--- src/rtl/serial_subtractor.sv ---
// Bit-serial unsigned subtractor: computes x - y one bit per clock, LSB first.
// Each bit is handled by a full-subtractor cell built from two half-subtractor cells.

module half_subtractor (
  input  logic a,
  input  logic b,
  output logic d,
  output logic bo
);
  assign d  = a ^ b;
  assign bo = ~a & b;
endmodule

module full_subtractor (
  input  logic a,
  input  logic b,
  input  logic bi,
  output logic d,
  output logic bo
);
  logic d1, b1, b2;

  half_subtractor u_hs0 (.a(a),  .b(b),  .d(d1), .bo(b1));
  half_subtractor u_hs1 (.a(d1), .b(bi), .d(d),  .bo(b2));

  assign bo = b1 | b2;
endmodule

module serial_subtractor #(
  parameter int unsigned WIDTH = 8
) (
  input  logic             clk,
  input  logic             rst_n,
  input  logic             start,
  input  logic [WIDTH-1:0] x,
  input  logic [WIDTH-1:0] y,
  output logic             busy,
  output logic             done,
  output logic [WIDTH-1:0] diff,
  output logic             borrow_out,
  output logic             zero
);
  localparam int unsigned CW = $clog2(WIDTH);

  typedef enum logic [1:0] {IDLE, SHIFT, DONE} state_t;

  state_t           state, state_nx;
  logic [WIDTH-1:0] xs, ys, acc, acc_nx;
  logic [CW-1:0]    count;
  logic             br, br_nx, d_bit, last;

  full_subtractor u_fs (
    .a  (xs[0]),
    .b  (ys[0]),
    .bi (br),
    .d  (d_bit),
    .bo (br_nx)
  );

  // Accumulator fills from the MSB so the LSB-first stream ends up in place.
  assign acc_nx = {d_bit, acc[WIDTH-1:1]};
  assign last   = (count == CW'(WIDTH - 1));

  always_ff @(posedge clk or negedge rst_n) begin
    if (!rst_n) begin
      state <= IDLE;
    end else begin
      state <= state_nx;
    end
  end

  always_comb begin
    state_nx = state;
    unique case (state)
      IDLE:    if (start) state_nx = SHIFT;
      SHIFT:   if (last)  state_nx = DONE;
      DONE:    state_nx = IDLE;
      default: state_nx = IDLE;
    endcase
  end

  always_comb begin
    busy = (state == SHIFT);
    done = (state == DONE);
  end

  always_ff @(posedge clk or negedge rst_n) begin
    if (!rst_n) begin
      xs         <= '0;
      ys         <= '0;
      acc        <= '0;
      br         <= 1'b0;
      count      <= '0;
      diff       <= '0;
      borrow_out <= 1'b0;
      zero       <= 1'b0;
    end else begin
      unique case (state)
        IDLE: begin
          if (start) begin
            xs    <= x;
            ys    <= y;
            acc   <= '0;
            br    <= 1'b0;
            count <= '0;
          end
        end
        SHIFT: begin
          xs    <= xs >> 1;
          ys    <= ys >> 1;
          acc   <= acc_nx;
          br    <= br_nx;
          count <= count + CW'(1);
          if (last) begin
            diff       <= acc_nx;
            borrow_out <= br_nx;
            zero       <= (acc_nx == '0);
          end
        end
        default: ;
      endcase
    end
  end
endmodule
--- config.mk ---
export PLATFORM = asap7
export DESIGN_NAME = serial_subtractor
export DESIGN_NICKNAME = d
export VERILOG_FILES = /design/src/rtl/serial_subtractor.sv
export SDC_FILE = /design/constraint.sdc
export NUM_CORES = 1
export LEC_CHECK = 0
export BUFFER_PORTS_ARGS = -buffer_cell BUFx2_ASAP7_75t_R
export CORE_MARGIN = 1.2
export CORE_UTILIZATION = 51
export CORNER = BC
export DETAILED_ROUTE_END_ITERATION = 10
export GPL_TIMING_DRIVEN = 1
export PLACE_DENSITY_LB_ADDON = 0.3
export SYNTH_ARGS = -nofsm -noshare
export SYNTH_HDL_FRONTEND = slang
export SYNTH_SLANG_ARGS = --single-unit
--- constraint.sdc ---
# times in ps, capacitances in fF
create_clock -name clk -period 150 [get_ports clk]
set_input_delay 15 -clock clk [delete_from_list [all_inputs] [get_ports clk]]
set_output_delay 15 -clock clk [all_outputs]
set_load 1 [all_outputs]
==> impl_metrics.env, run 1 <==
export IMPL_status="finished with violations"
export IMPL_failed_checks="setup timing"
export IMPL_path_class="reg -> reg"
export IMPL_fin_crit_sh=1.24
export IMPL_yosys_register_bits=39
export IMPL_finClkSkew_ps=4.30
export IMPL_route_detailed_drc=0
export IMPL_syn_avg_cell_area_sq_um=0.153
export IMPL_worst_setup_path_end_kind="register"
export IMPL_cp_arrival_ps=217
export IMPL_post_dp_cell_area_sq_um=35.9
export IMPL_ios=31
export IMPL_worstMarginPinSlew_ps=129
export IMPL_clkLatencyLatePin_ps=41
export IMPL_maxSlewViolCount=0
export IMPL_drtAntennaViolNets=0
export IMPL_setup_ws_ps=-35.4
export IMPL_seq_area_frac_synth=0.530
export IMPL_cpPeakStageDelay_ps=49
export IMPL_wl_m2_um=206
export IMPL_p_leak_nw=23.5
export IMPL_worstPathRequired_ps=181
export IMPL_intPower_mw=1.64
export IMPL_slew_headroom=0.597
export IMPL_rsz0062_at_grt="true"
export IMPL_combPwrFrac=0.599
export IMPL_period_needed_ps=185
export IMPL_final_area_sq_um=41.3
export IMPL_drive_above_1_share=0.472
export IMPL_overflow=0
export IMPL_r2r_end="zero"
export IMPL_cts_clk_slew_worst_paths_ps=30
export IMPL_initial_core_util=0.541
export IMPL_antenna_cells=0
export IMPL_nFillCells=232
export IMPL_critPathTopFamily="flip-flops"
export IMPL_finalPower_mw=2.58
export IMPL_die_w_um=9.79
export IMPL_grt_pass1_vias=2062
export IMPL_wl_m3_um=330
export IMPL_cap_violations=0
export IMPL_ys_async_sr_fraction=1.00
export IMPL_row_count=26
export IMPL_drtIter0Drc=50
export IMPL_power_density_nw_per_um2=62600
export IMPL_drt_first_pass_iters=4
export IMPL_netlist_area_sq_um=27.9
export IMPL_ys_warn_count=1
export IMPL_post_drt_via_cell_ratio=6.14
export IMPL_syn_instance_count=182
export IMPL_reg2reg_slack_ps=-35
export IMPL_setup_violations=39
export IMPL_vdd_drop_max_v=0.0122
export IMPL_min_delay_path_class="in -> async"
export IMPL_cts_root_buf="BUFx2"
export IMPL_cts_tree="built"
export IMPL_stdcell_count=368
export IMPL_dp_hpwl_um=373
export IMPL_nNetsFinal=335
export IMPL_crit_slowest_cell="DFFASRHQNx1"
export IMPL_vias=2259
export IMPL_syn_to_final_growth_pct=48.1
export IMPL_worstPathCellList="INVx1 -> FAx1 -> INVx1 -> AND4x1 -> AO21x1 -> OA21x2"
export IMPL_coreArea_sq_um=51.6
export IMPL_grt_pass1_wl_um=947
export IMPL_dp_cells=321
export IMPL_dieHeight_um=9.79
export IMPL_die_area_sq_um=95.9
export IMPL_hold_viol=0
export IMPL_reg2reg_depth=6
export IMPL_most_common_layout_cells="BUFx2 (48), DFFASRHQNx1 (39), TIEHIx1 (39)"
export IMPL_p_sw_uw=944
export IMPL_synthFlopType="DFFASRHQNx1"
export IMPL_fmax_ghz=5.39
export IMPL_grt_max_degree=40
export IMPL_cts_buffers=5
export IMPL_wl_m4_um=74
export IMPL_clock_sinks=39
export IMPL_clockBufferDepth=2
export IMPL_io_buffers=30
export IMPL_ys_types=25
export IMPL_sequentialPowerShare=0.307
export IMPL_path_buf_inv=2
export IMPL_start_kind="register"
export IMPL_crit_top_cell="INVx1"
export IMPL_grt_use_total=0.0762
export IMPL_final_common_cell="BUFx2"
export IMPL_regToRegStartpoint="br"
export IMPL_gp_congestion=0.528
export IMPL_power_frac_clock=0.093
export IMPL_wl_per_cell_um=1.74
export IMPL_cts_htree_levels=2
export IMPL_swShare=0.365
export IMPL_routed_wl_um=639
export IMPL_cp_max_fo=2
worst register-to-register path, stage by stage (launching register included):
cell and delay (ps):
DFFASRHQNx1 49, INVx1 15, FAx1 48, INVx1 13
AND4x1 22, AO21x1 14, OA21x2 16
per-layer routing:
metal  global-route usage  share of wire  vias to the layer above
M1                      -              -                      834
M2                  0.164           0.32                     1211
M3                  0.155           0.52                      182
M4                 0.0258           0.12                       32
M5                 0.0268          0.042                        0
M6                      0              0                        0
M7                      0              0                        -
worst max-delay path by stage:
stage / from / slack [ps] / cells past startpoint / end
finish: br / -35 / 6 / zero
global route: br / -41 / 6 / zero
CTS: br / -33 / 6 / zero
detailed placement: ys[0] / -32 / 6 / zero
global placement: ys[0] / -26 / 6 / zero
floorplan: ys[0] / -26 / 6 / zero
registers in the layout, indices dropped and copies added, names as in the netlist:
name,cells
diff,8
xs,8
ys,8
acc,7
count,3
state,2
borrow_out,1
br,1
zero,1
cell families after synthesis:
group,count (synthesis),share of synthesized area
simple gates,36,0.116
buf+inv,45,0.0952
other cells,1,0.00157
flops,39,0.530
fa+ha+maj,1,0.00732
compound gates,60,0.250
cells in the mapped netlist (3+ instances only):
cell	instances	area (sq um)
INVx1	31	1.36
AND2x2	8	0.700
NOR2x1	3	0.262
AOI21x1	21	2.45
BUFx6f	3	0.437
OR3x1	15	1.31
BUFx2	6	0.437
NAND2x1	4	0.350
AO21x1	4	0.350
OA21x2	10	1.02
OA211x2	14	1.63
OAI22x1	8	1.17
DFFASRHQNx1	39	14.8
power by group through the flow:
stage / logic [mW] / clock network (mW) / registers (mW)
finish: 1.55 / 0.241 / 0.794
global route: 1.61 / 0.253 / 0.806
CTS: 1.42 / 0.240 / 0.789
detailed placement: 1.25 / 0 / 0.801
global placement: 1.24 / 0 / 0.796
floorplan: 0.941 / 0 / 0.818
cell type report:
class	count	area, sq um	area share
Tap cell	52	1.52	0.0367
Tie cell	39	1.71	0.0413
Clock buffer	6	0.598	0.0145
Clock inverter	2	0.175	0.00424
Multi-Input combinational cell	99	11.3	0.274
Timing Repair Buffer	97	9.52	0.231
Inverter	34	1.69	0.0410
Sequential cell	39	14.8	0.358
per-stage QoR:
stage	worst slack [ps]	hold slack, ps	utilization	TNS [ps]
2_1_floorplan	-25.6	-1.90	-	-132
3_3_place_gp	-25.9	38.9	0.696	-31.9
3_5_place_dp	-32.0	39.3	0.696	-52.4
4_1_cts	-33.2	7.19	0.775	-360
5_1_grt	-40.6	7.65	0.801	-629
6_report	-35.4	5.42	0.801	-511
repair_timing:
action | in CTS | in global routing
setup buffers | 12 | 9
pin swaps | 21 | 6
endpoints found under the setup margin | 28 | 38
gates cloned | 2 | 2
resized for setup | 24 | 14
hold endpoints to repair | 53 | 0
hold buffers | 15 | 0
Power figures use the tool's default switching activity.
==> run 2, diff against run 1 <==
CORE_MARGIN = 1   (was 1.2)
MAX_ROUTING_LAYER = M5   (was not set)
==> impl_metrics.env, run 2 (synthesis results as in run 1) <==
export IMPL_status="finished with violations"
export IMPL_failed_checks="setup timing"
export IMPL_drt_first_pass_iters=3
export IMPL_io_buffers=30
export IMPL_worstMarginPinSlew_ps=125
export IMPL_routed_wl_um=547
export IMPL_finClkSkew_ps=3.76
export IMPL_clkLatencyLatePin_ps=40
export IMPL_whs_ps=2.53
export IMPL_reg_top3="diff x8, xs x8, ys x8"
export IMPL_reg2reg_slack_ps=-34
export IMPL_drive_above_1_share=0.462
export IMPL_regToRegStartpoint="ys[0]"
export IMPL_worstPathRequired_ps=178
export IMPL_clock_sinks=39
export IMPL_tns_ps=-295
export IMPL_period_needed_ps=184
export IMPL_p_leak_nw=22.3
export IMPL_fmax_ghz=5.45
export IMPL_initial_core_util=0.521
export IMPL_nFillCells=238
export IMPL_worstHoldEndpoint="ys[0]"
export IMPL_r2r_end="zero"
export IMPL_most_common_layout_cells="BUFx2 (47), DFFASRHQNx1 (39), TIEHIx1 (39)"
export IMPL_finalPower_mw=2.51
export IMPL_final_common_cell="BUFx2"
export IMPL_cts_tree="built"
export IMPL_vias=2148
export IMPL_route_detailed_drc=0
export IMPL_setup_ws_ps=-33.6
export IMPL_slew_headroom=0.611
export IMPL_cp_arrival_ps=211
export IMPL_grt_max_degree=40
export IMPL_dp_slack_ps=-29.0
export IMPL_final_area_sq_um=40.5
export IMPL_utilization=0.757
export IMPL_antenna_cells=0
export IMPL_fin_crit_sh=1.22
export IMPL_drtAntennaViolNets=0
export IMPL_reg2reg_depth=6
export IMPL_nNetsFinal=332
export IMPL_path_class="reg -> reg"
export IMPL_setup_violations=33
export IMPL_ios=31
export IMPL_crit_slowest_cell="FAx1"
export IMPL_rsz0062_at_grt="true"
export IMPL_maxSlewViolCount=0
export IMPL_cts_clk_slew_worst_paths_ps=23
export IMPL_die_area_sq_um=88.2
export IMPL_cts_buffers=5
export IMPL_whs_path_depth=4
export IMPL_post_dp_cell_area_sq_um=35.4
export IMPL_wl_per_cell_um=1.49
export IMPL_hold_viol=0
export IMPL_dp_hpwl_um=335
export IMPL_cts_root_buf="BUFx2"
export IMPL_die_w_um=9.39
export IMPL_cap_violations=0
export IMPL_stdcell_count=366
export IMPL_cp_max_fo=3
export IMPL_power_density_nw_per_um2=62000
export IMPL_syn_to_final_growth_pct=45.4
export IMPL_drtIter0Drc=33
export IMPL_grt_use_total=0.104
export IMPL_clockBufferDepth=2
export IMPL_cpPeakStageDelay_ps=50
export IMPL_coreArea_sq_um=53.5
export IMPL_post_drt_via_cell_ratio=5.87
export IMPL_vdd_drop_max_v=0.0130
export IMPL_grt_pass1_wl_um=901
export IMPL_row_count=27
export IMPL_start_kind="register"
export IMPL_worst_setup_path_end_kind="register"
export IMPL_worstPathCellList="INVx2 -> FAx1 -> INVx1 -> AND4x1 -> AO21x1 -> OA21x2"
export IMPL_min_delay_path_class="in -> reg"
export IMPL_dp_cells=319
export IMPL_cts_htree_levels=2
export IMPL_grt_pass1_vias=2044
export IMPL_dieHeight_um=9.39
export IMPL_gp_congestion=0.543
export IMPL_overflow=0
export IMPL_min_from="y[0]"
==> run 2: worst max-delay path by stage <==
| stage | slack (ps) | to | start | cells past startpoint |
|---|---|---|---|---|
| after global routing | -37 | zero | ys[0] | 6 |
| after floorplan | -26 | zero | ys[0] | 6 |
| final | -34 | zero | ys[0] | 6 |
| after detailed placement | -29 | zero | ys[0] | 6 |
| after CTS | -32 | zero | br | 6 |
| after global placement | -26 | zero | ys[0] | 6 |
==> run 2: layout make-up <==
cell class                      count  area (sq um)  area share
Inverter                           34          1.69      0.0417
Tap cell                           54          1.57      0.0388
Multi-Input combinational cell     98          11.1       0.273
Tie cell                           39          1.71      0.0421
Timing Repair Buffer               95          8.92       0.220
Clock buffer                        7         0.773      0.0191
Sequential cell                    39          14.8       0.365
==> run 2: report_power, final <==
group	total (mW)	switching, mW	internal [mW]
combinational	1.48	0.628	0.850
clock	0.244	0.124	0.120
sequential	0.790	0.134	0.657
total	2.51	0.886	1.63
==> run 2: worst max-delay path: cells and delay by family, from the launching register on <==
family,cells,cell delay (ps)
adders and majority gates,1,50
DFF,1,49
AOI/OAI and AO/OA,2,30
and+or+nand+nor,1,23
buffers and inverters,2,21
==> run 2: timing repair <==
action | 4_1_cts | 5_1_grt
setup endpoints to repair | 34 | 36
pin swaps | 31 | 8
hold buffers | 9 | 5
resized for setup | 25 | 5
setup buffers | 15 | 10
endpoints found under the hold margin | 38 | 5
cloned | 2 | 0
==> run 2: metal layers <==
layer  vias to the layer above  GRT usage  wire [um]
M2                        1167      0.176        194
M7                           -          -          0
M3                         126      0.156        271
M1                         825          -          -
M6                           0          -          0
M4                          30     0.0256         51
M5                           0     0.0360         29
==> run 3, diff against run 2 <==
ABC_AREA = 1   (was not set)
CORE_UTILIZATION = 52   (was 51)
SETUP_SLACK_MARGIN = 20.0   (was not set)
==> impl_metrics.env, run 3 <==
export IMPL_ys_warn_count=1
export IMPL_worst_setup_path_end_kind="register"
export IMPL_yosysTopAreaCell="DFFASRHQNx1"
export IMPL_die_area_sq_um=93.2
export IMPL_cts_clk_slew_worst_paths_ps=28
export IMPL_cts_root_buf="BUFx2"
export IMPL_setup_ws_ps=-15.0
export IMPL_synthTopCellsByArea="DFFASRHQNx1 (49%), NAND2x1 (9.5%), AOI21x1 (5.4%)"
export IMPL_start_kind="register"
export IMPL_worstPathRequired_ps=176
export IMPL_synthFlopType="DFFASRHQNx1"
export IMPL_routed_wl_um=647
export IMPL_overflow=0
export IMPL_reg2reg_depth=6
export IMPL_grt_pass1_vias=2059
export IMPL_p_leak_nw=24.0
export IMPL_synth_common_cells="DFFASRHQNx1 (39), NAND2x1 (33), INVx1 (24)"
export IMPL_hold_viol=0
export IMPL_ys_types=24
export IMPL_seq_area_frac_synth=0.485
export IMPL_setup_violations=33
export IMPL_cts_buffers=5
export IMPL_cap_violations=0
export IMPL_drtAntennaViolNets=0
export IMPL_final_common_cell="BUFx2"
export IMPL_nNetsFinal=345
export IMPL_worstMarginPinSlew_ps=132
export IMPL_status="finished with violations"
export IMPL_drive_above_1_share=0.420
export IMPL_nFillCells=266
export IMPL_yosysMostFrequentCell="DFFASRHQNx1"
export IMPL_coreArea_sq_um=57.6
export IMPL_fmax_ghz=6.06
export IMPL_most_common_layout_cells="BUFx2 (47), DFFASRHQNx1 (39), TIEHIx1 (39)"
export IMPL_cts_htree_levels=2
export IMPL_yosys_register_bits=39
export IMPL_grt_pass1_wl_um=953
export IMPL_finClkSkew_ps=4.28
export IMPL_power_density_nw_per_um2=58300
export IMPL_whs_ps=1.26
export IMPL_vdd_drop_max_v=0.0136
export IMPL_gp_congestion=0.544
export IMPL_die_w_um=9.66
export IMPL_clock_sinks=39
export IMPL_reg_top3="diff x8, xs x8, ys x8"
export IMPL_route_detailed_drc=0
export IMPL_clkLatencyLatePin_ps=40
export IMPL_fin_crit_sh=1.10
export IMPL_failed_checks="setup timing"
export IMPL_rsz0062_at_grt="true"
export IMPL_io_buffers=30
export IMPL_period_needed_ps=165
export IMPL_synth_top_area_frac=0.485
export IMPL_post_drt_via_cell_ratio=5.83
export IMPL_drt_first_pass_iters=4
export IMPL_drtIter0Drc=9
export IMPL_syn_avg_cell_area_sq_um=0.151
export IMPL_syn_to_final_growth_pct=41.9
export IMPL_grt_use_total=0.109
export IMPL_routed_top_layer="M5"
export IMPL_ios=31
export IMPL_wl_per_cell_um=1.69
export IMPL_dieHeight_um=9.66
export IMPL_initial_core_util=0.529
export IMPL_cp_max_fo=7
export IMPL_clockBufferDepth=2
export IMPL_ys_async_sr_fraction=1.00
export IMPL_row_count=28
export IMPL_wl_m2_um=230
export IMPL_path_class="reg -> reg"
export IMPL_wl_m4_um=46
export IMPL_cts_tree="built"
export IMPL_antenna_cells=0
export IMPL_wl_m3_um=349
export IMPL_min_delay_path_class="in -> reg"
export IMPL_whs_path_depth=4
export IMPL_slew_headroom=0.586
export IMPL_netlist_area_sq_um=30.5
export IMPL_grt_max_degree=40
export IMPL_cp_arrival_ps=191
export IMPL_maxSlewViolCount=0
export IMPL_vias=2227
export IMPL_utilization=0.751
export IMPL_dp_hpwl_um=375
export IMPL_syn_instance_count=202
run 3: cell count changes after synthesis, moves of 4 or more:
| cell | change |
|---|---|
| NAND2x1 | +29 |
| OR3x1 | -15 |
| OA211x2 | -14 |
| AO21x1 | +11 |
| AO22x1 | +9 |
| NAND3x1 | +9 |
| OAI21x1 | +9 |
| AOI21x1 | -7 |
| INVx1 | -7 |
| OA21x2 | -7 |
| AND2x2 | +6 |
| OAI22x1 | -6 |
| NOR2x2 | +4 |
run 3: area by class of cell:
| type | count | area (sq um) | area share |
|---|---|---|---|
| tie | 39 | 1.71 | 0.0395 |
| multi-input combinational | 125 | 14.5 | 0.335 |
| sequential | 39 | 14.8 | 0.342 |
| timing repair buffer | 87 | 8.44 | 0.195 |
| inverter | 28 | 1.44 | 0.0334 |
| clock inverter | 1 | 0.0875 | 0.00202 |
| clock buffer | 7 | 0.671 | 0.0155 |
| tap | 56 | 1.63 | 0.0378 |
run 3: timing repair:
action | CTS | global route
resized for setup | 29 | 32
setup buffers | 12 | 8
hold endpoints to repair | 48 | 0
pin swaps | 7 | 6
endpoints found under the setup margin | 41 | 51
cloned | 2 | 1
hold buffers | 18 | 0
run 3: critical path, stage by stage, from the launching register on:
cell and delay [ps]:
DFFASRHQNx1 49, BUFx3 17, INVx3 6, OAI21x1 28, INVx3 18, BUFx6f 21, AOI21x1 10
run 3: worst paths after layout:
check | from | end | slack, ps
setup reg to reg | state[0] | xs[3] | -15
min in group asynchronous | rst_n | ys[4] | 2
hold / removal | y[0] | ys[0] | 1
hold reg to reg | diff[1] | diff[1] | 39
setup / recovery | state[0] | xs[3] | -15
max in group asynchronous | rst_n | count[2] | 116
run 3: metal layers:
layer,vias to the layer above,GRT usage
M1,847,-
M2,1239,0.180
M3,121,0.176
M4,20,0.0254
M5,0,0.0241
M6,0,-
M7,-,-
run 3: kinds of logic (layout without fill, tap and decap cells):
logic type / Yosys count / after routing / synth area share
compound gates: 54 / 54 / 0.197
fa+ha+maj: 1 / 1 / 0.00670
buf+inv: 38 / 123 / 0.0737
flops: 39 / 39 / 0.485
other cells: 1 / 39 / 0.00144
simple gates: 69 / 70 / 0.236
run 3: per-stage QoR:
stage / std cells / setup slack, ps / power [mW] / TNS, ps / instance area [sq um]
floorplan: 240 / -14.1 / 1.69 / -42.1 / 32.4
global placement: 333 / -2.65 / 1.89 / -12.4 / 36.9
detailed placement: 333 / -6.96 / 1.90 / -32.8 / 36.9
CTS: 373 / -9.08 / 2.33 / -64.7 / 41.2
global route: 382 / -19.0 / 2.59 / -326 / 43.2
finish: 382 / -15.0 / 2.52 / -284 / 43.2
run 3: where the power goes:
group	leakage [nW]	switching (mW)	internal (mW)
Combinational	19.0	0.757	0.762
Sequential	4.43	0.142	0.623
Clock	0.554	0.134	0.103
Total	24.0	1.03	1.49
